Note: the PDK is modified. The flow below ran on ASAP7 with modified .lib files, in which the cells' delays, pin capacitances and power were randomly rescaled. The results are therefore not those of the original ASAP7. The other PDK files (.lef, .gds, wire RC) are unchanged.

[src/rtl/arm_ctrl_pkg.sv]
// rtl/arm_ctrl_pkg.sv - shared types and encodings for the multicycle ARM-subset controller
package arm_ctrl_pkg;

    typedef enum logic [3:0] {
        S_FETCH,
        S_DECODE,
        S_MEMADR,
        S_MEMRD,
        S_MEMWB,
        S_MEMWR,
        S_EXEC_R,
        S_EXEC_I,
        S_ALUWB,
        S_BRANCH
    } state_t;

    localparam logic [2:0] ALU_ADD = 3'b000;
    localparam logic [2:0] ALU_SUB = 3'b001;
    localparam logic [2:0] ALU_AND = 3'b010;
    localparam logic [2:0] ALU_ORR = 3'b011;
    localparam logic [2:0] ALU_MOV = 3'b100;

    localparam logic [1:0] IMM_8  = 2'b00;
    localparam logic [1:0] IMM_12 = 2'b01;
    localparam logic [1:0] IMM_24 = 2'b10;

    localparam logic [1:0] RES_ALUOUT = 2'b00;
    localparam logic [1:0] RES_DATA   = 2'b01;
    localparam logic [1:0] RES_ALU    = 2'b10;

    localparam logic [1:0] OP_DP  = 2'b00;
    localparam logic [1:0] OP_MEM = 2'b01;
    localparam logic [1:0] OP_BR  = 2'b10;

    localparam logic [3:0] COND_EQ = 4'h0;
    localparam logic [3:0] COND_NE = 4'h1;
    localparam logic [3:0] COND_CS = 4'h2;
    localparam logic [3:0] COND_CC = 4'h3;
    localparam logic [3:0] COND_MI = 4'h4;
    localparam logic [3:0] COND_PL = 4'h5;
    localparam logic [3:0] COND_VS = 4'h6;
    localparam logic [3:0] COND_VC = 4'h7;
    localparam logic [3:0] COND_HI = 4'h8;
    localparam logic [3:0] COND_LS = 4'h9;
    localparam logic [3:0] COND_GE = 4'hA;
    localparam logic [3:0] COND_LT = 4'hB;
    localparam logic [3:0] COND_GT = 4'hC;
    localparam logic [3:0] COND_LE = 4'hD;
    localparam logic [3:0] COND_AL = 4'hE;

    localparam logic [3:0] CMD_CMP = 4'b1010;

    // Data-processing cmd field (Funct[4:1]) to ALU operation; CMP is a SUB
    function automatic logic [2:0] decode_alu(input logic [3:0] cmd);
        case (cmd)
            4'b0010: decode_alu = ALU_SUB;
            CMD_CMP: decode_alu = ALU_SUB;
            4'b0000: decode_alu = ALU_AND;
            4'b1100: decode_alu = ALU_ORR;
            4'b1101: decode_alu = ALU_MOV;
            default: decode_alu = ALU_ADD;
        endcase
    endfunction

endpackage

[src/rtl/cond_unit.sv]
// rtl/cond_unit.sv - NZCV flag register, condition evaluation and gated flag writes
module cond_unit
    import arm_ctrl_pkg::*;
(
    input  logic       clk,
    input  logic       rst_n,
    input  logic [3:0] cond,
    input  logic [3:0] alu_flags,
    input  logic       flag_write_nz,
    input  logic       flag_write_cv,
    output logic [3:0] flags_q,
    output logic       cond_ex
);

    logic n, z, c, v;

    assign {n, z, c, v} = flags_q;

    always_comb begin
        cond_ex = 1'b0;
        case (cond)
            COND_EQ: cond_ex = z;
            COND_NE: cond_ex = ~z;
            COND_CS: cond_ex = c;
            COND_CC: cond_ex = ~c;
            COND_MI: cond_ex = n;
            COND_PL: cond_ex = ~n;
            COND_VS: cond_ex = v;
            COND_VC: cond_ex = ~v;
            COND_HI: cond_ex = c & ~z;
            COND_LS: cond_ex = ~c | z;
            COND_GE: cond_ex = (n == v);
            COND_LT: cond_ex = (n != v);
            COND_GT: cond_ex = ~z & (n == v);
            COND_LE: cond_ex = z | (n != v);
            COND_AL: cond_ex = 1'b1;
            default: cond_ex = 1'b0;
        endcase
    end

    // Gating uses cond_ex from the old flags, so a failed condition leaves flags intact
    always_ff @(posedge clk or negedge rst_n) begin
        if (!rst_n) begin
            flags_q <= 4'b0000;
        end else begin
            if (flag_write_nz && cond_ex) begin
                flags_q[3:2] <= alu_flags[3:2];
            end
            if (flag_write_cv && cond_ex) begin
                flags_q[1:0] <= alu_flags[1:0];
            end
        end
    end

endmodule

[src/rtl/multicycle_controller.sv]
// rtl/multicycle_controller.sv - FSM and control decode for the multicycle ARM-subset datapath
module multicycle_controller
    import arm_ctrl_pkg::*;
(
    input  logic       clk,
    input  logic       rst_n,
    input  logic [3:0] Cond,
    input  logic [1:0] Op,
    input  logic [5:0] Funct,
    input  logic [3:0] Rd,
    input  logic [3:0] ALUFlags,
    input  logic       mem_ready,
    output logic       PCWrite,
    output logic       AdrSrc,
    output logic       MemWrite,
    output logic       IRWrite,
    output logic [1:0] ResultSrc,
    output logic       ALUSrcA,
    output logic [1:0] ALUSrcB,
    output logic [2:0] ALUControl,
    output logic [1:0] ImmSrc,
    output logic       RegWrite,
    output logic [1:0] RegSrc,
    output logic [3:0] flags_q
);

    state_t     state, next_state;
    logic       cond_ex;
    logic       flag_write_nz, flag_write_cv;
    logic       pc_write, ir_write, reg_write, mem_write;
    logic [2:0] alu_dp;
    logic       is_cmp;

    assign alu_dp = decode_alu(Funct[4:1]);
    assign is_cmp = (Funct[4:1] == CMD_CMP);

    cond_unit u_cond_unit (
        .clk           (clk),
        .rst_n         (rst_n),
        .cond          (Cond),
        .alu_flags     (ALUFlags),
        .flag_write_nz (flag_write_nz),
        .flag_write_cv (flag_write_cv),
        .flags_q       (flags_q),
        .cond_ex       (cond_ex)
    );

    always_ff @(posedge clk or negedge rst_n) begin
        if (!rst_n) begin
            state <= S_FETCH;
        end else begin
            state <= next_state;
        end
    end

    always_comb begin
        next_state    = state;
        pc_write      = 1'b0;
        ir_write      = 1'b0;
        reg_write     = 1'b0;
        mem_write     = 1'b0;
        AdrSrc        = 1'b0;
        ResultSrc     = RES_ALUOUT;
        ALUSrcA       = 1'b0;
        ALUSrcB       = 2'b00;
        ALUControl    = ALU_ADD;
        ImmSrc        = IMM_8;
        RegSrc        = 2'b00;
        flag_write_nz = 1'b0;
        flag_write_cv = 1'b0;
        case (state)
            S_FETCH: begin
                ALUSrcA   = 1'b1;
                ALUSrcB   = 2'b10;
                ResultSrc = RES_ALU;
                ir_write  = mem_ready;
                pc_write  = mem_ready;
                if (mem_ready) next_state = S_DECODE;
            end
            S_DECODE: begin
                ALUSrcA = 1'b1;
                ALUSrcB = 2'b10;
                case (Op)
                    OP_MEM:  next_state = S_MEMADR;
                    OP_DP:   next_state = Funct[5] ? S_EXEC_I : S_EXEC_R;
                    OP_BR:   next_state = S_BRANCH;
                    default: next_state = S_FETCH;
                endcase
            end
            S_MEMADR: begin
                ALUSrcB    = 2'b01;
                ImmSrc     = IMM_12;
                next_state = Funct[0] ? S_MEMRD : S_MEMWR;
            end
            S_MEMRD: begin
                AdrSrc = 1'b1;
                if (mem_ready) next_state = S_MEMWB;
            end
            S_MEMWB: begin
                ResultSrc  = RES_DATA;
                reg_write  = cond_ex;
                next_state = S_FETCH;
            end
            S_MEMWR: begin
                // Strobe is held for every stalled cycle until memory accepts it
                AdrSrc    = 1'b1;
                RegSrc    = 2'b10;
                mem_write = cond_ex;
                if (mem_ready) next_state = S_FETCH;
            end
            S_EXEC_R, S_EXEC_I: begin
                ALUSrcB       = (state == S_EXEC_I) ? 2'b01 : 2'b00;
                ImmSrc        = IMM_8;
                ALUControl    = alu_dp;
                flag_write_nz = Funct[0];
                flag_write_cv = Funct[0] && (alu_dp == ALU_ADD || alu_dp == ALU_SUB);
                next_state    = is_cmp ? S_FETCH : S_ALUWB;
            end
            S_ALUWB: begin
                ResultSrc  = RES_ALUOUT;
                reg_write  = cond_ex;
                pc_write   = cond_ex && (Rd == 4'd15);
                next_state = S_FETCH;
            end
            S_BRANCH: begin
                RegSrc     = 2'b01;
                ALUSrcB    = 2'b01;
                ImmSrc     = IMM_24;
                ResultSrc  = RES_ALU;
                pc_write   = cond_ex;
                next_state = S_FETCH;
            end
            default: next_state = S_FETCH;
        endcase
    end

    // Architectural writes are suppressed for as long as reset is held
    assign PCWrite  = pc_write  & rst_n;
    assign IRWrite  = ir_write  & rst_n;
    assign RegWrite = reg_write & rst_n;
    assign MemWrite = mem_write & rst_n;

endmodule

[config.mk]
export PLATFORM = asap7
export DESIGN_NAME = multicycle_controller
export DESIGN_NICKNAME = d
export VERILOG_FILES = /design/src/rtl/arm_ctrl_pkg.sv /design/src/rtl/cond_unit.sv /design/src/rtl/multicycle_controller.sv
export SDC_FILE = /design/constraint.sdc
export NUM_CORES = 1
export LEC_CHECK = 0
export BUFFER_PORTS_ARGS = -buffer_cell BUFx4_ASAP7_75t_R
export CORE_AREA = 1.5 1.5 7.2 7.4
export CORNER = TC
export DETAILED_ROUTE_END_ITERATION = 12
export DIE_AREA = 0 0 8.7 8.9
export PLACE_DENSITY = 0.72
export SLEW_MARGIN = 20
export SYNTH_ARGS = -nofsm -noshare
export SYNTH_HDL_FRONTEND = slang
export SYNTH_SLANG_ARGS = --single-unit
export TC_NLDM_LIB_FILES = /design/modified/asap7sc7p5t_AO_RVT_TT_nldm_211120.lib /design/modified/asap7sc7p5t_INVBUF_RVT_TT_nldm_220122.lib /design/modified/asap7sc7p5t_OA_RVT_TT_nldm_211120.lib /design/modified/asap7sc7p5t_SIMPLE_RVT_TT_nldm_211120.lib /design/modified/asap7sc7p5t_SEQ_RVT_TT_nldm_220123.lib
[constraint.sdc]
# times in ps, capacitances in fF
create_clock -name clk -period 230 [get_ports clk]
set_input_delay 0 -clock clk [delete_from_list [all_inputs] [get_ports clk]]
set_output_delay 0 -clock clk [all_outputs]
set_load 3 [all_outputs]
[asap7_excerpts/config.mk]
# Some lines of asap7/config.mk
# A value set with ?= is a default, which the design's own settings replace.
export DONT_USE_CELLS          = *x1p*_ASAP7* *xp*_ASAP7*
export DONT_USE_CELLS          += SDF* ICG*
export MIN_ROUTING_LAYER       ?= M2
export MIN_CLK_ROUTING_LAYER   ?= M4
export MAX_ROUTING_LAYER       ?= M7
[asap7_excerpts/tech.lef]
# Some lines of asap7/lef/asap7_tech_1x_201209.lef
LAYER M2
  TYPE ROUTING ;
  DIRECTION HORIZONTAL ;
  WIDTH 0.018 ;
  PITCH 0.045 0.036 ;
END M2
LAYER M3
  TYPE ROUTING ;
  DIRECTION VERTICAL ;
  PITCH 0.036 ;
  WIDTH 0.018 ;
END M3
LAYER M4
  TYPE ROUTING ;
  DIRECTION HORIZONTAL ;
  PITCH 0.048 ;
  WIDTH 0.024 ;
END M4
LAYER M5
  TYPE ROUTING ;
  DIRECTION VERTICAL ;
  PITCH 0.048 ;
  WIDTH 0.024 ;
END M5
LAYER M6
  TYPE ROUTING ;
  DIRECTION HORIZONTAL ;
  PITCH 0.064 ;
  WIDTH 0.032 ;
END M6
LAYER M7
  TYPE ROUTING ;
  DIRECTION VERTICAL ;
  PITCH 0.064 ;
  WIDTH 0.032 ;
  TYPE ROUTING ;
  DIRECTION VERTICAL ;
END M7
# Some lines of asap7/lef/asap7sc7p5t_28_R_1x_220121a.lef
SITE asap7sc7p5t
  CLASS CORE ;
  SIZE 0.054 BY 0.270 ;
END asap7sc7p5t
[asap7_excerpts/setRC.tcl]
# Some lines of asap7/setRC.tcl
# Resistance in kohm and capacitance in fF, per um of wire. Final timing uses extracted values instead.
set_layer_rc -layer M2 -resistance 4.62311E-02 -capacitance 1.84542E-01
set_layer_rc -layer M3 -resistance 3.63251E-02 -capacitance 1.53955E-01
set_layer_rc -layer M4 -resistance 2.03083E-02 -capacitance 1.89434E-01
set_layer_rc -layer M5 -resistance 1.93005E-02 -capacitance 1.71593E-01
set_layer_rc -layer M6 -resistance 1.18619E-02 -capacitance 1.76146E-01
set_layer_rc -layer M7 -resistance 1.25311E-02 -capacitance 1.47030E-01
set_wire_rc -signal -resistance 3.23151E-02 -capacitance 1.73323E-01
set_wire_rc -clock -resistance 5.13971E-02 -capacitance 1.44549E-01
[asap7_excerpts/modified/cells.lib]
/* modified .lib (not the original values) */
/* Excerpt of the modified library that the flow read. It holds, for a selection of cell families,
   the type with the most total area after synthesis (run 1). Some cells of the worst setup path
   after layout (run 1) are included. Delay tables are given for some arcs of that path, cut to the
   rows and columns near its slews and loads. Of an arc's conditions, only those that set its delay
   on the path are kept. Further tables are examples, with their first few index points only. Units
   and nominal conditions, the same in each file, are given once. Everything else is left out. */
/* /design/modified/asap7sc7p5t_AO_RVT_TT_nldm_211120.lib (modified) */
library (asap7sc7p5t_AO_RVT_TT_nldm_211120) {
  delay_model : table_lookup;
  capacitive_load_unit (1,ff);
  leakage_power_unit : "1pW";
  time_unit : "1ps";
  voltage_unit : "1V";
  nom_voltage : 0.7;
  lu_table_template (delay_template_7x7_x1) {
    variable_1 : input_net_transition;
    variable_2 : total_output_net_capacitance;
  }
  power_lut_template (power_template_7x7_x1) {
    variable_1 : input_transition_time;
    variable_2 : total_output_net_capacitance;
  }
  cell (AO21x1_ASAP7_75t_R) {
    area : 0.08748;
    leakage_power () {
      value : 127.4;
    }
    pin (Y) {
      direction : output;
      function : "(A1 * A2) + (B)";
      timing () {
        related_pin : "A1";
        timing_sense : positive_unate;
        timing_type : combinational;
        cell_rise (delay_template_7x7_x1) {
          index_1 ("5, 10");
          index_2 ("0.72, 1.44, 2.88");
          values ( \
            "9.25568, 11.0723, 14.3734", \
            "9.87068, 11.6865, 14.9845" \
          );
        }
      }
      internal_power () {
        related_pin : "B";
        when : "(!A1 * !A2)";
        rise_power (power_template_7x7_x1) {
          index_1 ("5, 10, 20");
          index_2 ("0.72, 1.44, 2.88");
          values ( \
            "0.104104, 0.10828, 0.111698", \
            "0.0998194, 0.103759, 0.107303", \
            "0.0956211, 0.0989415, 0.103414" \
          );
        }
      }
    }
    pin (A1) {
      direction : input;
      capacitance : 0.411459;
    }
    pin (A2) {
      direction : input;
      capacitance : 0.421815;
    }
    pin (B) {
      direction : input;
      capacitance : 0.422345;
    }
  }
}
/* /design/modified/asap7sc7p5t_INVBUF_RVT_TT_nldm_220122.lib (modified) */
library (asap7sc7p5t_INVBUF_RVT_TT_nldm_211120) {
  lu_table_template (delay_template_7x7_x1) {
    variable_1 : input_net_transition;
    variable_2 : total_output_net_capacitance;
  }
  cell (BUFx2_ASAP7_75t_R) {
    area : 0.0729;
    leakage_power () {
      value : 167.804;
    }
    pin (Y) {
      direction : output;
      function : "A";
    }
    pin (A) {
      direction : input;
      capacitance : 0.464823;
    }
  }
  cell (BUFx6f_ASAP7_75t_R) {
    area : 0.1458;
    pin (Y) {
      direction : output;
      function : "A";
      timing () {
        related_pin : "A";
        timing_sense : positive_unate;
        timing_type : combinational;
        cell_rise (delay_template_7x7_x1) {
          index_1 ("5, 10");
          index_2 ("2.88, 5.76, 11.52");
          values ( \
            "14.9827, 17.4526, 21.7902", \
            "16.7483, 19.2131, 23.5569" \
          );
        }
      }
    }
    pin (A) {
      direction : input;
      capacitance : 1.0465;
    }
  }
  cell (INVx1_ASAP7_75t_R) {
    area : 0.04374;
    leakage_power () {
      value : 52.182;
    }
    pin (Y) {
      direction : output;
      function : "!A";
      timing () {
        related_pin : "A";
        timing_sense : negative_unate;
        timing_type : combinational;
        cell_rise (delay_template_7x7_x1) {
          index_1 ("5, 10, 20");
          index_2 ("0.72, 1.44, 2.88");
          values ( \
            "6.35458, 9.05395, 14.3295", \
            "8.00341, 10.6866, 15.9279", \
            "10.6657, 14.0471, 19.4714" \
          );
        }
      }
    }
    pin (A) {
      direction : input;
      capacitance : 0.495942;
    }
  }
}
/* /design/modified/asap7sc7p5t_OA_RVT_TT_nldm_211120.lib (modified) */
library (asap7sc7p5t_OA_RVT_TT_nldm_211120) {
  lu_table_template (delay_template_7x7_x1) {
    variable_1 : input_net_transition;
    variable_2 : total_output_net_capacitance;
  }
  cell (OA211x2_ASAP7_75t_R) {
    area : 0.11664;
    leakage_power () {
      value : 264.605;
    }
    pin (Y) {
      direction : output;
      function : "(A1 * B * C) + (A2 * B * C)";
      timing () {
        related_pin : "C";
        timing_sense : positive_unate;
        timing_type : combinational;
        when : "(A1 * !A2 * B)";
        cell_rise (delay_template_7x7_x1) {
          index_1 ("10, 20");
          index_2 ("1.44, 2.88");
          values ( \
            "24.3365, 27.9085", \
            "25.9362, 29.5005" \
          );
        }
      }
    }
    pin (A1) {
      direction : input;
      capacitance : 0.434402;
    }
    pin (A2) {
      direction : input;
      capacitance : 0.460048;
    }
    pin (B) {
      direction : input;
      capacitance : 0.350493;
    }
    pin (C) {
      direction : input;
      capacitance : 0.359964;
    }
  }
}
/* /design/modified/asap7sc7p5t_SIMPLE_RVT_TT_nldm_211120.lib (modified) */
library (asap7sc7p5t_SIMPLE_RVT_TT_nldm_211120) {
  lu_table_template (delay_template_7x7_x1) {
    variable_1 : input_net_transition;
    variable_2 : total_output_net_capacitance;
  }
  power_lut_template (power_template_7x7_x1) {
    variable_1 : input_transition_time;
    variable_2 : total_output_net_capacitance;
  }
  cell (AND3x1_ASAP7_75t_R) {
    area : 0.08748;
    leakage_power () {
      value : 116.882;
    }
    pin (Y) {
      direction : output;
      function : "(A * B * C)";
      internal_power () {
        related_pin : "C";
        rise_power (power_template_7x7_x1) {
          index_1 ("5, 10");
          index_2 ("0.72, 1.44");
          values ( \
            "0.112495, 0.117402", \
            "0.108796, 0.113478" \
          );
        }
      }
    }
    pin (A) {
      direction : input;
      capacitance : 0.448214;
    }
    pin (B) {
      direction : input;
      capacitance : 0.420291;
    }
    pin (C) {
      direction : input;
      capacitance : 0.41974;
    }
  }
  cell (AND3x2_ASAP7_75t_R) {
    area : 0.10206;
    pin (Y) {
      direction : output;
      function : "(A * B * C)";
      timing () {
        related_pin : "B";
        timing_sense : positive_unate;
        timing_type : combinational;
        cell_rise (delay_template_7x7_x1) {
          index_1 ("10, 20");
          index_2 ("1.44, 2.88");
          values ( \
            "16.5639, 18.9756", \
            "17.887, 20.2884" \
          );
        }
      }
    }
    pin (A) {
      direction : input;
      capacitance : 0.448748;
    }
    pin (B) {
      direction : input;
      capacitance : 0.418612;
    }
    pin (C) {
      direction : input;
      capacitance : 0.443927;
    }
  }
  cell (NAND2x1_ASAP7_75t_R) {
    area : 0.08748;
    leakage_power () {
      value : 113.132;
    }
    pin (Y) {
      direction : output;
      function : "(!A) + (!B)";
      timing () {
        related_pin : "A";
        timing_sense : negative_unate;
        timing_type : combinational;
        cell_rise (delay_template_7x7_x1) {
          index_1 ("5, 10, 20");
          index_2 ("0.72, 1.44, 2.88");
          values ( \
            "8.19791, 10.5396, 15.107", \
            "9.55307, 11.9717, 16.5238", \
            "12.4431, 14.8161, 19.4246" \
          );
        }
      }
    }
    pin (A) {
      direction : input;
      capacitance : 0.752539;
    }
    pin (B) {
      direction : input;
      capacitance : 0.752652;
    }
  }
  cell (NOR3x1_ASAP7_75t_R) {
    area : 0.16038;
    leakage_power () {
      value : 126.476;
    }
    pin (Y) {
      direction : output;
      function : "(!A * !B * !C)";
      timing () {
        related_pin : "A";
        timing_sense : negative_unate;
        timing_type : combinational;
        cell_rise (delay_template_7x7_x1) {
          index_1 ("5, 10");
          index_2 ("0.72, 1.44");
          values ( \
            "5.49801, 7.29066", \
            "6.30606, 8.14842" \
          );
        }
      }
    }
    pin (A) {
      direction : input;
      capacitance : 1.07899;
    }
    pin (B) {
      direction : input;
      capacitance : 1.04813;
    }
    pin (C) {
      direction : input;
      capacitance : 1.01286;
    }
  }
  cell (OR3x1_ASAP7_75t_R) {
    area : 0.08748;
    leakage_power () {
      value : 117.556;
    }
    pin (Y) {
      direction : output;
      function : "(A) + (B) + (C)";
      timing () {
        related_pin : "C";
        timing_sense : positive_unate;
        timing_type : combinational;
        cell_fall (delay_template_7x7_x1) {
          index_1 ("10, 20, 40");
          index_2 ("0.72, 1.44");
          values ( \
            "20.6425, 23.1963", \
            "22.1254, 24.6756", \
            "24.7438, 27.3191" \
          );
        }
      }
    }
    pin (A) {
      direction : input;
      capacitance : 0.437717;
    }
    pin (B) {
      direction : input;
      capacitance : 0.409266;
    }
    pin (C) {
      direction : input;
      capacitance : 0.409478;
    }
  }
  cell (TIEHIx1_ASAP7_75t_R) {
    area : 0.04374;
    leakage_power () {
      value : 0.973285;
    }
    pin (H) {
      direction : output;
      function : "1";
    }
  }
  cell (XNOR2x1_ASAP7_75t_R) {
    area : 0.17496;
    leakage_power () {
      value : 413.579;
    }
    pin (Y) {
      direction : output;
      function : "(A * B) + (!A * !B)";
      timing () {
        related_pin : "B";
        timing_sense : positive_unate;
        timing_type : combinational;
        when : "A";
        cell_fall (delay_template_7x7_x1) {
          index_1 ("20, 40");
          index_2 ("1.44, 2.88, 5.76");
          values ( \
            "20.3477, 23.9496, 30.7879", \
            "25.0817, 28.7576, 35.5942" \
          );
        }
      }
    }
    pin (A) {
      direction : input;
      capacitance : 1.09408;
    }
    pin (B) {
      direction : input;
      capacitance : 1.09177;
    }
  }
}
/* /design/modified/asap7sc7p5t_SEQ_RVT_TT_nldm_220123.lib (modified) */
library (asap7sc7p5t_SEQ_RVT_TT_nldm_220123) {
  lu_table_template (delay_template_7x7) {
    variable_1 : input_net_transition;
    variable_2 : total_output_net_capacitance;
  }
  power_lut_template (passive_power_template_7x1) {
    variable_1 : input_transition_time;
  }
  cell (DFFASRHQNx1_ASAP7_75t_R) {
    area : 0.37908;
    leakage_power () {
      value : 311.639;
    }
    pin (QN) {
      direction : output;
      function : "IQN";
      timing () {
        related_pin : "CLK";
        timing_sense : non_unate;
        timing_type : rising_edge;
        cell_fall (delay_template_7x7) {
          index_1 ("10, 20");
          index_2 ("0.72, 1.44, 2.88");
          values ( \
            "44.8431, 49.6821, 57.2247", \
            "47.6297, 52.47, 60.0141" \
          );
        }
      }
    }
    pin (CLK) {
      direction : input;
      capacitance : 0.374948;
      internal_power () {
        when : "(!D * !RESETN * !SETN * !QN)";
        rise_power (passive_power_template_7x1) {
          index_1 ("5, 10");
          values ( \
            "0.19759, 0.19544" \
          );
        }
      }
    }
    pin (D) {
      direction : input;
      capacitance : 0.45496;
    }
    pin (RESETN) {
      direction : input;
      capacitance : 0.59923;
    }
    pin (SETN) {
      direction : input;
      capacitance : 0.874355;
    }
    ff (IQN,IQNN) {
      clear : "!SETN";
      clocked_on : "CLK";
      next_state : "!D";
      preset : "!RESETN";
    }
  }
}
The following results are with the modified .lib, not the original.
==> The excerpt's cells in the synthesized netlist (run 1) <==
{ "synth_cells_by_type": {"columns": ["lib_cell", "n", "total_area_um2"], "rows": [
  ["DFFASRHQNx1", 8, 3.033],
  ["AND3x1", 13, 1.137],
  ["AO21x1", 13, 1.137],
  ["BUFx2", 13, 0.948],
  ["OA211x2", 8, 0.933],
  ["INVx1", 15, 0.656],
  ["NAND2x1", 6, 0.525],
  ["OR3x1", 4, 0.350],
  ["AND3x2", 2, 0.204],
  ["XNOR2x1", 1, 0.175],
  ["NOR3x1", 1, 0.160],
  ["BUFx6f", 1, 0.146],
  ["TIEHIx1", 1, 0.044],
  ["other types (17)", 40, 4.243],
  ["total", 126, 13.691]
]} }

==> Cell delays on the worst setup path of the routed design (run 1) <==
Loads are pin plus wire capacitance. Wire resistance can move a delay away from a plain table lookup.
{ "layout_path_start": {"path_kind": "register -> output", "launch_clock_arrival_ps": 35.8} }
{ "layout_arcs": {"columns": ["lib_cell", "pins", "edge_in_out", "wire_delay_in_ps", "in_slew_ps", "output_load_fF", "arc_delay_ps", "out_arrival_ps"], "rows": [
  ["DFFASRHQNx1", "CLK->QN", "rise->fall", 0.0, 12.7, 1.81, 52.3, 88.1],
  ["XNOR2x1", "B->Y", "fall->fall", 0.1, 25.6, 1.71, 22.3, 110.6],
  ["OR3x1", "C->Y", "fall->fall", 0.1, 15.0, 0.39, 20.2, 130.9],
  ["OA211x2", "B->Y", "fall->fall", 0.0, 6.7, 0.88, 29.4, 160.3],
  ["OAI21x1", "A2->Y", "fall->rise", 0.1, 11.5, 1.12, 11.7, 172.1],
  ["OA211x2", "C->Y", "rise->rise", 0.1, 15.0, 1.41, 25.0, 197.2],
  ["AND3x2", "B->Y", "rise->rise", 0.1, 12.0, 1.07, 16.2, 213.5],
  ["BUFx6f", "A->Y", "rise->rise", 0.1, 7.2, 3.25, 16.0, 229.5]
]} }
{ "layout_path_end": {"arrival_ps": 229.9, "t_required_ps": 230.0, "path_slack_ps": 0.1} }

The following results are with the modified .lib, not the original.
==> results of run 1 <==
-- sequential cells by signal (all words and copies together), names as in the netlist --
register and flops:
state 4, u_cond_unit.flags_q 4
-- power groups by stage --
stage | sequential (mW) | clock, mW | combinational (mW)
global route | 0.0673 | 0.0264 | 0.272
finish | 0.0657 | 0.0236 | 0.259
detailed placement | 0.0671 | 0 | 0.249
global placement | 0.0665 | 0 | 0.247
CTS | 0.0659 | 0.0243 | 0.259
floorplan | 0.0590 | 0 | 0.216
-- layout by cell type (no fill, tap or decap), types with 2 or more instances in the layout --
cell / count
INVx1: 15
AND3x1: 13
TIEHIx1: 8
AND3x2: 2
OA211x2: 8
AO21x1: 13
OAI21x1: 3
BUFx2: 12
NAND2x1: 6
AO32x1: 2
OA21x2: 3
OR2x2: 3
AND2x2: 5
DFFASRHQNx1: 8
BUFx6f: 3
BUFx3: 4
OR3x1: 4
AND4x1: 7
INVx2: 3
BUFx4: 40
-- per-stage QoR --
stage / hold WS, ps / power [mW] / cells
2_1_floorplan: -17.6 / 0.275 / 133
3_5_place_dp: 7.76 / 0.316 / 200
3_3_place_gp: 7.52 / 0.313 / 200
4_1_cts: 5.24 / 0.349 / 214
6_report: 5.64 / 0.349 / 215
5_1_grt: 5.36 / 0.366 / 215
-- critical path, cell delays in order, from the launching register on --
cell	delay, ps
DFFASRHQNx1	52
XNOR2x1	22
OR3x1	20
OA211x2	29
OAI21x1	12
OA211x2	25
AND3x2	16
BUFx6f	16
-- cell families (layout without fill, tap and decap cells) --
kind of cell           count (synthesis)  in the layout
AO/OA/AOI/OAI                         32             32
other                                  1              8
buffers and inverters                 37             77
flip-flops                             8              8
XOR/XNOR                               3              3
AND/OR/NAND/NOR                       45             45
-- cell type report --
class	count	area, um2	area share [%]
clock buffer	3	0.219	1.13
inverter	18	0.831	4.28
multi-input combinational	80	8.25	42.5
sequential	8	3.03	15.6
tap	42	1.22	6.30
tie	8	0.350	1.80
timing repair buffer	56	5.53	28.4
-- repair_timing --
action,CTS,global route
gates resized for setup,6,0
hold buffers,9,0
pin swaps,5,1
endpoints found under the hold margin,14,0
endpoints found under the setup margin,3,3
setup buffers,2,1
-- how the worst max path moves through the flow --
stage | to
after global routing | PCWrite
after detailed placement | MemWrite
after floorplan | u_cond_unit.flags_q[0]$_DFFE_PN0P_
after global placement | MemWrite
after CTS | MemWrite
final | MemWrite
-- per-layer routing --
layer | routed length [um] | vias up | GRT usage [%] | part of all wire (%)
M4 | 30 | 23 | 1.82 | 9.3
M7 | 0 | - | 0 | 0
M1 | - | 513 | - | -
M2 | 121 | 621 | 10.4 | 37
M3 | 152 | 67 | 10.5 | 47
M6 | 0 | 0 | 0 | 0
M5 | 20 | 0 | 2.22 | 6.2
==> out/metrics.yaml, run 1 <==
r2r_end: "u_cond_unit.flags_q[0]$_DFFE_PN0P_"
period_share_pct: 100
clockPowerShare_pct: 6.8
start_util_pct: 42.6
cp_max_fo: 3
grt_util_all_layers_pct: 5.13
overflow: 0
diodes: 0
yosys_warnings: 1
max_cap_viol_count: 0
synth_seq_cells: 8
cts_buffers: 3
netlist.area_leader.share_pct: 22.2
status: "complete, no violations"
reg2reg_depth: 8
post-place-ws_ps: 25.5
tightest_slew_ps: 58.8
rsz0062_at_grt: "yes"
clk_latency_ps: 36
post-synth-top-count-cell: "INVx1"
utilization_pct: 60.5
cp-startpoint: "u_cond_unit.flags_q[3]$_DFFE_PN0P_"
core-area_um2: 32.1
cp-end-kind: "output port"
rrSetupSlack_ps: 20
critPathKind: "reg2out"
netlist_area_um2: 13.7
internal-power_mw: 0.206
clkTransAtPathRegs_ps: 13
grt_max_degree: 12
start_kind: "flop"
synth_simple_gate_area_share_pct: 30.8
grt_pass1_wl_um: 532
cts.sinks: 8
peakVddDrop_uv: 8470
seqPwrFrac_pct: 18.8
r2r_start: "u_cond_unit.flags_q[3]$_DFFE_PN0P_"
async_reset_ff_share_pct: 100
yosysSeqAreaShare_pct: 22.2
postSynthCellCount: 126
nets: 198
tns_ps: 0
totalWireLength_um: 324
fin_area_um2: 19.4
p_per_area_nw_per_um2: 17900
hold_path.class: "in2async"
drtPass1Iterations: 2
setup_slack_ps: 0.0922
htreeDepth: 1
synthAdderAreaFrac_pct: 0
fin_worst_skew_ps: 1.29
clock.fmax_ghz: 4.35
leakagePower_nw: 22.0
clock_path_buffers: 2
vias_per_cell: 5.69
drtIter0Drc: 30
cts_tree: "done"
grt_pass1_vias: 1199
die_area_um2: 77.4
portBuffers: 43
synth_comb_area_leader: "simple AND/OR/NAND/NOR gates"
p_sw_share_pct: 40.9
avgRoutedWirePerCell_um: 1.51
combPwrFrac_pct: 74.4
synth_xor_area_share_pct: 3.62
rows: 21
synth.distinct_cells: 30
worstPathArrival_ps: 230
synth_compound_area_share_pct: 25.9
via_count: 1224
ant_nets: 0
slew_headroom_pct: 81.6
synth_commonest_cells: "15 x INVx1, 13 x AND3x1, 13 x AO21x1, 13 x BUFx2"
drive_above_1_share_pct: 50.9
dp_hpwl_um: 281
synth_top_flop_cell: "DFFASRHQNx1"
synth_top_cells_by_area: "DFFASRHQNx1 22%, AND3x1 8.3%, AO21x1 8.3%"
die_y_um: 8.90
hold_viol_final: 0
netSwitchingPower_mw: 0.142
yosysTopAreaCell: "DFFASRHQNx1"
cts-root-buf: "BUFx2"
area_delta_synth_final_pct: 42.0
fin_crit_ps: 230
required_ps: 230
final-max-slew-violation-count: 0
drc: 0
finalSetupViolCount: 0
avgSynthCellArea_um2: 0.109
io_pins: 44
gp_congestion: 0.482
n_fill_cell: 203
placed_area_um2: 18.2
die_w_um: 8.70
(Power assumes the default switching activity.)
==> inputs of run 2 (changes only) <==
Settings changed: ABC_AREA from default to 1, CORE_AREA 1.5 1.5 7.2 7.4 to 1.5 1.5 7.4 7.6, DIE_AREA 0 0 8.7 8.9 to 0 0 8.9 9.1.
The following results are with the modified .lib, not the original.
==> out/metrics.yaml, run 2 <==
p_per_area_nw_per_um2: 20400  # +14%
synth.distinct_cells: 31  # +3.3%
fin_crit_ps: 209  # -21.2 ps
synth_top_cells_by_area: "DFFASRHQNx1 20%, AOI21x1 13%, NOR2x1 11%"
dp_hpwl_um: 292  # +4.0%
finalSetupViolCount: 0  # unchanged
netlist_area_um2: 14.8  # +8.3%
netSwitchingPower_mw: 0.200  # +41%
post-synth-top-count-cell: "INVx1"
core-area_um2: 35.0  # +8.8%
drive_above_1_share_pct: 43.1  # -7.8 points
cts_buffers: 3  # unchanged
netlist.area_leader.share_pct: 20.5  # -1.7 points
grtUsagem2_pct: 10.3  # -0.12 points
io_pins: 44  # unchanged
setup_slack_ps: 21.3  # +21.2 ps
portBuffers: 43  # unchanged
diodes: 0  # unchanged
via_count: 1324  # +8.2%
leakagePower_nw: 20.8  # -5.7%
r2r_end: "state[2]$_DFFE_PN0P_"
gp_congestion: 0.469  # -2.7%
grt_max_degree: 9  # -3
postSynthCellCount: 137  # +8.7%
final-max-slew-violation-count: 0  # unchanged
tns_ps: 0  # unchanged
synth_top_flop_cell: "DFFASRHQNx1"
min-delay-start: "Funct[0]"
synth_compound_area_share_pct: 25.3  # -0.61 points
avgRoutedWirePerCell_um: 1.38  # -8.7%
clock_path_buffers: 2  # unchanged
reg2reg_depth: 9  # +1
ant_nets: 0  # unchanged
die_area_um2: 81.0  # +4.6%
cts.sinks: 8  # unchanged
cp_max_fo: 4  # +1
drtIter0Drc: 46  # +53%
grt_pass1_vias: 1270  # +5.9%
layout_commonest_cell: "BUFx4"
clockPowerShare_pct: 5.8  # -1.0 points
path_delay_family: "simple AND/OR/NAND/NOR gates"
cts_tree: "done"
synthAdderAreaFrac_pct: 0  # unchanged
yosysTopAreaCell: "DFFASRHQNx1"
yosysSeqAreaShare_pct: 20.5  # -1.7 points
peakVddDrop_uv: 10200  # +21%
critPathBufInv: 1  # unchanged
vias_per_cell: 5.54  # -2.7%
clk_latency_ps: 37  # about the same
totalWireLength_um: 329  # +1.5%
drtPass1Iterations: 3  # +1
die_w_um: 8.90  # +2.3%
critPathKind: "reg2out"
avgSynthCellArea_um2: 0.108  # -0.39%
crit_chain: "AND2x2 > NOR2x1 > NAND2x1 > AO21x1 > NOR3x1 > NAND2x1 > NAND2x1 > NOR2x1 > BUFx4"
seqPwrFrac_pct: 17.0  # -1.8 points
status: "complete, no violations"
path_common_cell: "NAND2x1"
area_delta_synth_final_pct: 42.6
post-place-ws_ps: 59.9  # +34.4 ps
rrSetupSlack_ps: 42  # +22 ps
internal-power_mw: 0.230  # +12%
synth_seq_cells: 8  # unchanged
synth_simple_gate_area_share_pct: 37.5  # +6.7 points
grt_util_all_layers_pct: 5.10  # -0.030 points
clock.fmax_ghz: 4.79  # +10%
hold_viol_final: 0  # unchanged
cts-root-buf: "BUFx2"
required_ps: 230  # about the same
async_reset_ff_share_pct: 100  # unchanged
reg_top3: "state x4, u_cond_unit.flags_q x4"
tightest_slew_ps: 46.3  # -12.5 ps
synth_comb_area_leader: "simple AND/OR/NAND/NOR gates"
synth_commonest_cells: "20 x INVx1, 19 x NOR2x1, 17 x AOI21x1, 11 x NAND2x1, 8 x DFFASRHQNx1"
max_cap_viol_count: 0  # unchanged
yosys_warnings: 1  # unchanged
slowest_stage: "DFFASRHQNx1"
grt_pass1_wl_um: 535  # +0.56%
r2r_start: "state[1]$_DFFE_PN0P_"
nets: 220  # +11%
hold_slack_ps: 5.36  # -0.279 ps
grt_use_m4_pct: 1.68  # -0.14 points
clkTransAtPathRegs_ps: 14  # about the same
top_usage_layer: "M3"
max_stage_delay_ps: 60  # +7 ps
worstPathArrival_ps: 209  # -21 ps
rows: 22  # +4.8%
post-cts-setup-buffers: 0  # -2
cp-end-kind: "output port"
overflow: 0  # unchanged
hold_path.class: "in2reg"
synth_xor_area_share_pct: 0  # -3.6 points
rsz0062_at_grt: "no"
layout_common_cells: "43 x BUFx4, 20 x INVx1, 19 x NOR2x1"
htreeDepth: 1  # unchanged
start_kind: "flop"
use_m3_pct: 10.3  # -0.17 points
fin_worst_skew_ps: 1.67  # +0.374 ps
start_util_pct: 42.4  # -0.18 points
combPwrFrac_pct: 77.3  # +2.9 points
drc: 0  # unchanged
die_y_um: 9.10  # +2.2%
min_to: "state[1]$_DFFE_PN0P_"
slew_headroom_pct: 85.5  # +3.9 points
period_share_pct: 90.8  # -9.2 points
min_path_cells: 3
p_sw_share_pct: 46.5  # +5.7 points
==> run 2: cell types whose count changed after synthesis, sizes merged, moves of 5 or more <==
| cell | delta |
|---|---|
| BUF | -9 |
| NAND2 | +6 |
| AOI21 | +17 |
| INV | +11 |
| AO21 | -10 |
| OA211 | -5 |
| AND3 | -7 |
| AND4 | -5 |
| NOR2 | +18 |
==> run 2: logic make-up (layout without fill, tap and decap cells) <==
logic type,count (synthesis),count (layout)
buf+inv,39,90
compound gates,31,31
other cells,1,8
simple gates,58,58
flops,8,8
==> run 2: how the worst max path moves through the flow <==
stage / endpoint / slack [ps] / from / depth (start not counted)
after floorplan: state[0]$_DFFE_PN0P_ / 69 / state[1]$_DFFE_PN0P_ / 8
after global placement: RegWrite / 60 / u_cond_unit.flags_q[3]$_DFFE_PN0P_ / 9
after detailed placement: RegWrite / 60 / u_cond_unit.flags_q[3]$_DFFE_PN0P_ / 9
after CTS: RegWrite / 19 / u_cond_unit.flags_q[3]$_DFFE_PN0P_ / 9
after global routing: RegWrite / 12 / u_cond_unit.flags_q[3]$_DFFE_PN0P_ / 9
final: RegWrite / 21 / u_cond_unit.flags_q[3]$_DFFE_PN0P_ / 9
==> run 2: layer usage <==
metal / routed length [um] / share of wire (%) / up-vias
M6: 0 / 0 / 0
M3: 154 / 47 / 75
M5: 27 / 8.2 / 0
M1: - / - / 545
M4: 28 / 8.5 / 33
M2: 118 / 36 / 671
M7: 0 / 0 / -
==> run 2: worst register-to-register path: stages, from the launching register on <==
cell         delay [ps]
DFFASRHQNx1          64
INVx2                17
NOR2x1               12
NAND2x1              15
AND2x4               12
INVx4                 5
OAI21x1              19
NOR2x1               10
AOI21x1               6
BUFx2                16
==> run 2: final cells by class <==
cell class              count  area, um2
inverters                  29       1.47
flip-flops and latches      8       3.03
repair buffers             58       5.48
fillers                   200       13.8
well taps                  44       1.28
clock buffers               3      0.219
multi-input cells          89       9.30
tie cells                   8      0.350
==> run 2: power by group through the flow <==
stage	Clock [mW]	Sequential (mW)	Combinational, mW
6_report	0.0249	0.0730	0.333
5_1_grt	0.0264	0.0746	0.350
4_1_cts	0.0251	0.0730	0.336
3_5_place_dp	0	0.0736	0.316
3_3_place_gp	0	0.0733	0.314
2_1_floorplan	0	0.0705	0.243
==> run 2: what timing repair did <==
item | 4_1_cts | 5_1_grt
hold buffers | 15 | 0
resized for setup | 0 | 0
endpoints found under the hold margin | 16 | 0
==> run 2: per-stage QoR <==
step                      util [%]  power [mW]  area, um2  cells
after floorplan                  -       0.314       15.1    144
after global placement        56.7       0.387       19.8    221
after detailed placement      56.7       0.389       19.8    221
after CTS                     60.5       0.434       21.1    239
after global routing          60.5       0.451       21.1    239
final                         60.5       0.431       21.1    239
==> inputs of run 3 (changes only) <==
Settings changed: GPL_TIMING_DRIVEN from default to 0.
The following results are with the modified .lib, not the original.
==> out/metrics.yaml, run 3 (synthesis results as in run 2) <==
diodes: 0  # unchanged
die_area_um2: 81.0  # unchanged
start_kind: "flop"
fin_crit_ps: 219  # +10.6 ps
total_power_mw: 0.459  # +6.6%
layout_commonest_cell: "BUFx4"
grt_pass1_wl_um: 587  # +9.7%
min_path_cells: 3  # unchanged
gp_congestion: 0.470  # +0.13%
drive_above_1_share_pct: 45.0  # +2.0 points
io_pins: 44  # unchanged
start_util_pct: 42.4  # unchanged
tns_ps: 0  # unchanged
final-max-slew-violation-count: 0  # unchanged
internal-power_mw: 0.251  # +9.2%
cts-root-buf: "BUFx2"
clock_path_buffers: 2  # unchanged
totalWireLength_um: 355  # +7.9%
ant_nets: 0  # unchanged
grt_util_all_layers_pct: 5.65  # +0.55 points
tightest_slew_ps: 45.3  # -1.02 ps
seqPwrFrac_pct: 15.7  # -1.3 points
clkTransAtPathRegs_ps: 14  # about the same
clock.fmax_ghz: 4.56  # -4.8%
placed_cells: 229  # +3.6%
required_ps: 230  # about the same
rows: 22  # unchanged
clockPowerShare_pct: 5.6  # -0.2 points
worstPathArrival_ps: 219  # +11 ps
post-place-ws_ps: 46.5  # -13.3 ps
die_w_um: 8.90  # unchanged
slew_headroom_pct: 85.8  # +0.32 points
cts.sinks: 8  # unchanged
via_count: 1351  # +2.0%
critPathKind: "reg2out"
peakVddDrop_uv: 8930  # -13%
area_delta_synth_final_pct: 47.5
r2r_start: "state[3]$_DFFE_PN0P_"
avgRoutedWirePerCell_um: 1.44  # +4.8%
drtPass1Iterations: 2  # -1
combPwrFrac_pct: 78.7  # +1.4 points
status: "complete, no violations"
rsz0062_at_grt: "no"
cts_tree: "done"
layout_common_cells: "41 x BUFx4, 20 x INVx1, 20 x BUFx2"
portBuffers: 41  # -4.7%
grt_pass1_vias: 1355  # +6.7%
min-delay-start: "Op[1]"
cp_max_fo: 4  # unchanged
p_sw_share_pct: 45.3  # -1.3 points
leakagePower_nw: 22.5  # +8.4%
utilization_pct: 62.6  # +2.1 points
htreeDepth: 1  # unchanged
reg2reg_depth: 10  # +1
fin_cells: 246  # +2.9%
drtIter0Drc: 22  # -52%
netSwitchingPower_mw: 0.208  # +3.7%
setup_slack_ps: 10.7  # -10.6 ps
nets: 227  # +3.2%
fin_worst_skew_ps: 0.730  # -0.939 ps
core-area_um2: 35.0  # unchanged
overflow: 0  # unchanged
hold_path.class: "in2reg"
finalSetupViolCount: 0  # unchanged
cp-end-kind: "output port"
cts_buffers: 3  # unchanged
hold_viol_final: 0  # unchanged
grt_max_degree: 9  # unchanged
die_y_um: 9.10  # unchanged
period_share_pct: 95.4  # +4.6 points
cts_resized: 0  # unchanged
dp_hpwl_um: 305  # +4.4%
cp-startpoint: "state[2]$_DFFE_PN0P_"
vias_per_cell: 5.49  # -0.86%
drc: 0  # unchanged
clk_latency_ps: 36  # about the same
reg_top3: "state x4, u_cond_unit.flags_q x4"
p_per_area_nw_per_um2: 21000  # +3.1%
max_cap_viol_count: 0  # unchanged
==> run 3: cell types whose count changed in the layout (fill, tap and decap cells not counted) <==
cell / change
BUFx2: +2
BUFx3: +4
BUFx6f: +3
BUFx4: -2
==> run 3: final cells by class <==
type	instances	area (um2)
buffer	10	0.977
clock buffer	3	0.219
fill	231	13.1
inverter	29	1.47
multi-input combinational	89	9.30
sequential	8	3.03
tap	44	1.28
tie	8	0.350
timing repair buffer	55	5.23
==> run 3: critical path: stages (launching register included) <==
cell         delay (ps)
DFFASRHQNx1          58
NAND2x1              24
INVx2                12
AND3x1               10
BUFx6f               16
AO221x1              16
BUFx3                16
BUFx4                28
==> run 3: what timing repair did <==
action / in CTS / in global routing
setup buffers: 0 / 2
endpoints found under the hold margin: 14 / 0
hold buffers: 12 / 0
setup endpoints to repair: 0 / 1
==> run 3: power groups by stage <==
| stage | combinational, mW | clock [mW] | sequential, mW |
|---|---|---|---|
| after detailed placement | 0.340 | 0 | 0.0737 |
| after floorplan | 0.243 | 0 | 0.0705 |
| after global placement | 0.337 | 0 | 0.0728 |
| after CTS | 0.358 | 0.0258 | 0.0729 |
| final | 0.362 | 0.0256 | 0.0721 |
| after global routing | 0.378 | 0.0277 | 0.0739 |
==> run 3: path summary, 6_finish.rpt <==
kind / endpoint / slack [ps]
setup / recovery: ALUSrcB[0] / 11
hold / removal: state[3]$_DFFE_PN0P_ / 3
setup reg to reg: state[2]$_DFFE_PN0P_ / 34
hold reg to reg: u_cond_unit.flags_q[1]$_DFFE_PN0P_ / 68
max in group asynchronous: state[3]$_DFFE_PN0P_ / 209
min in group asynchronous: u_cond_unit.flags_q[2]$_DFFE_PN0P_ / 6
==> run 3: per-layer routing <==
metal / GRT usage, % / vias to the layer above / wire (um)
M1: - / 559 / -
M2: 10.7 / 684 / 124
M3: 12.1 / 73 / 171
M4: 1.63 / 35 / 24
M5: 3.14 / 0 / 34
M6: 0 / 0 / 0
M7: 0 / - / 0
==> run 3: through the flow <==
step                      cell area [um2]  hold WS (ps)
after floorplan                      15.1         -17.6
after global placement               20.6          9.42
after detailed placement             20.6          9.20
after CTS                            21.7          2.62
after global routing                 21.9         0.600
final                                21.9          3.44
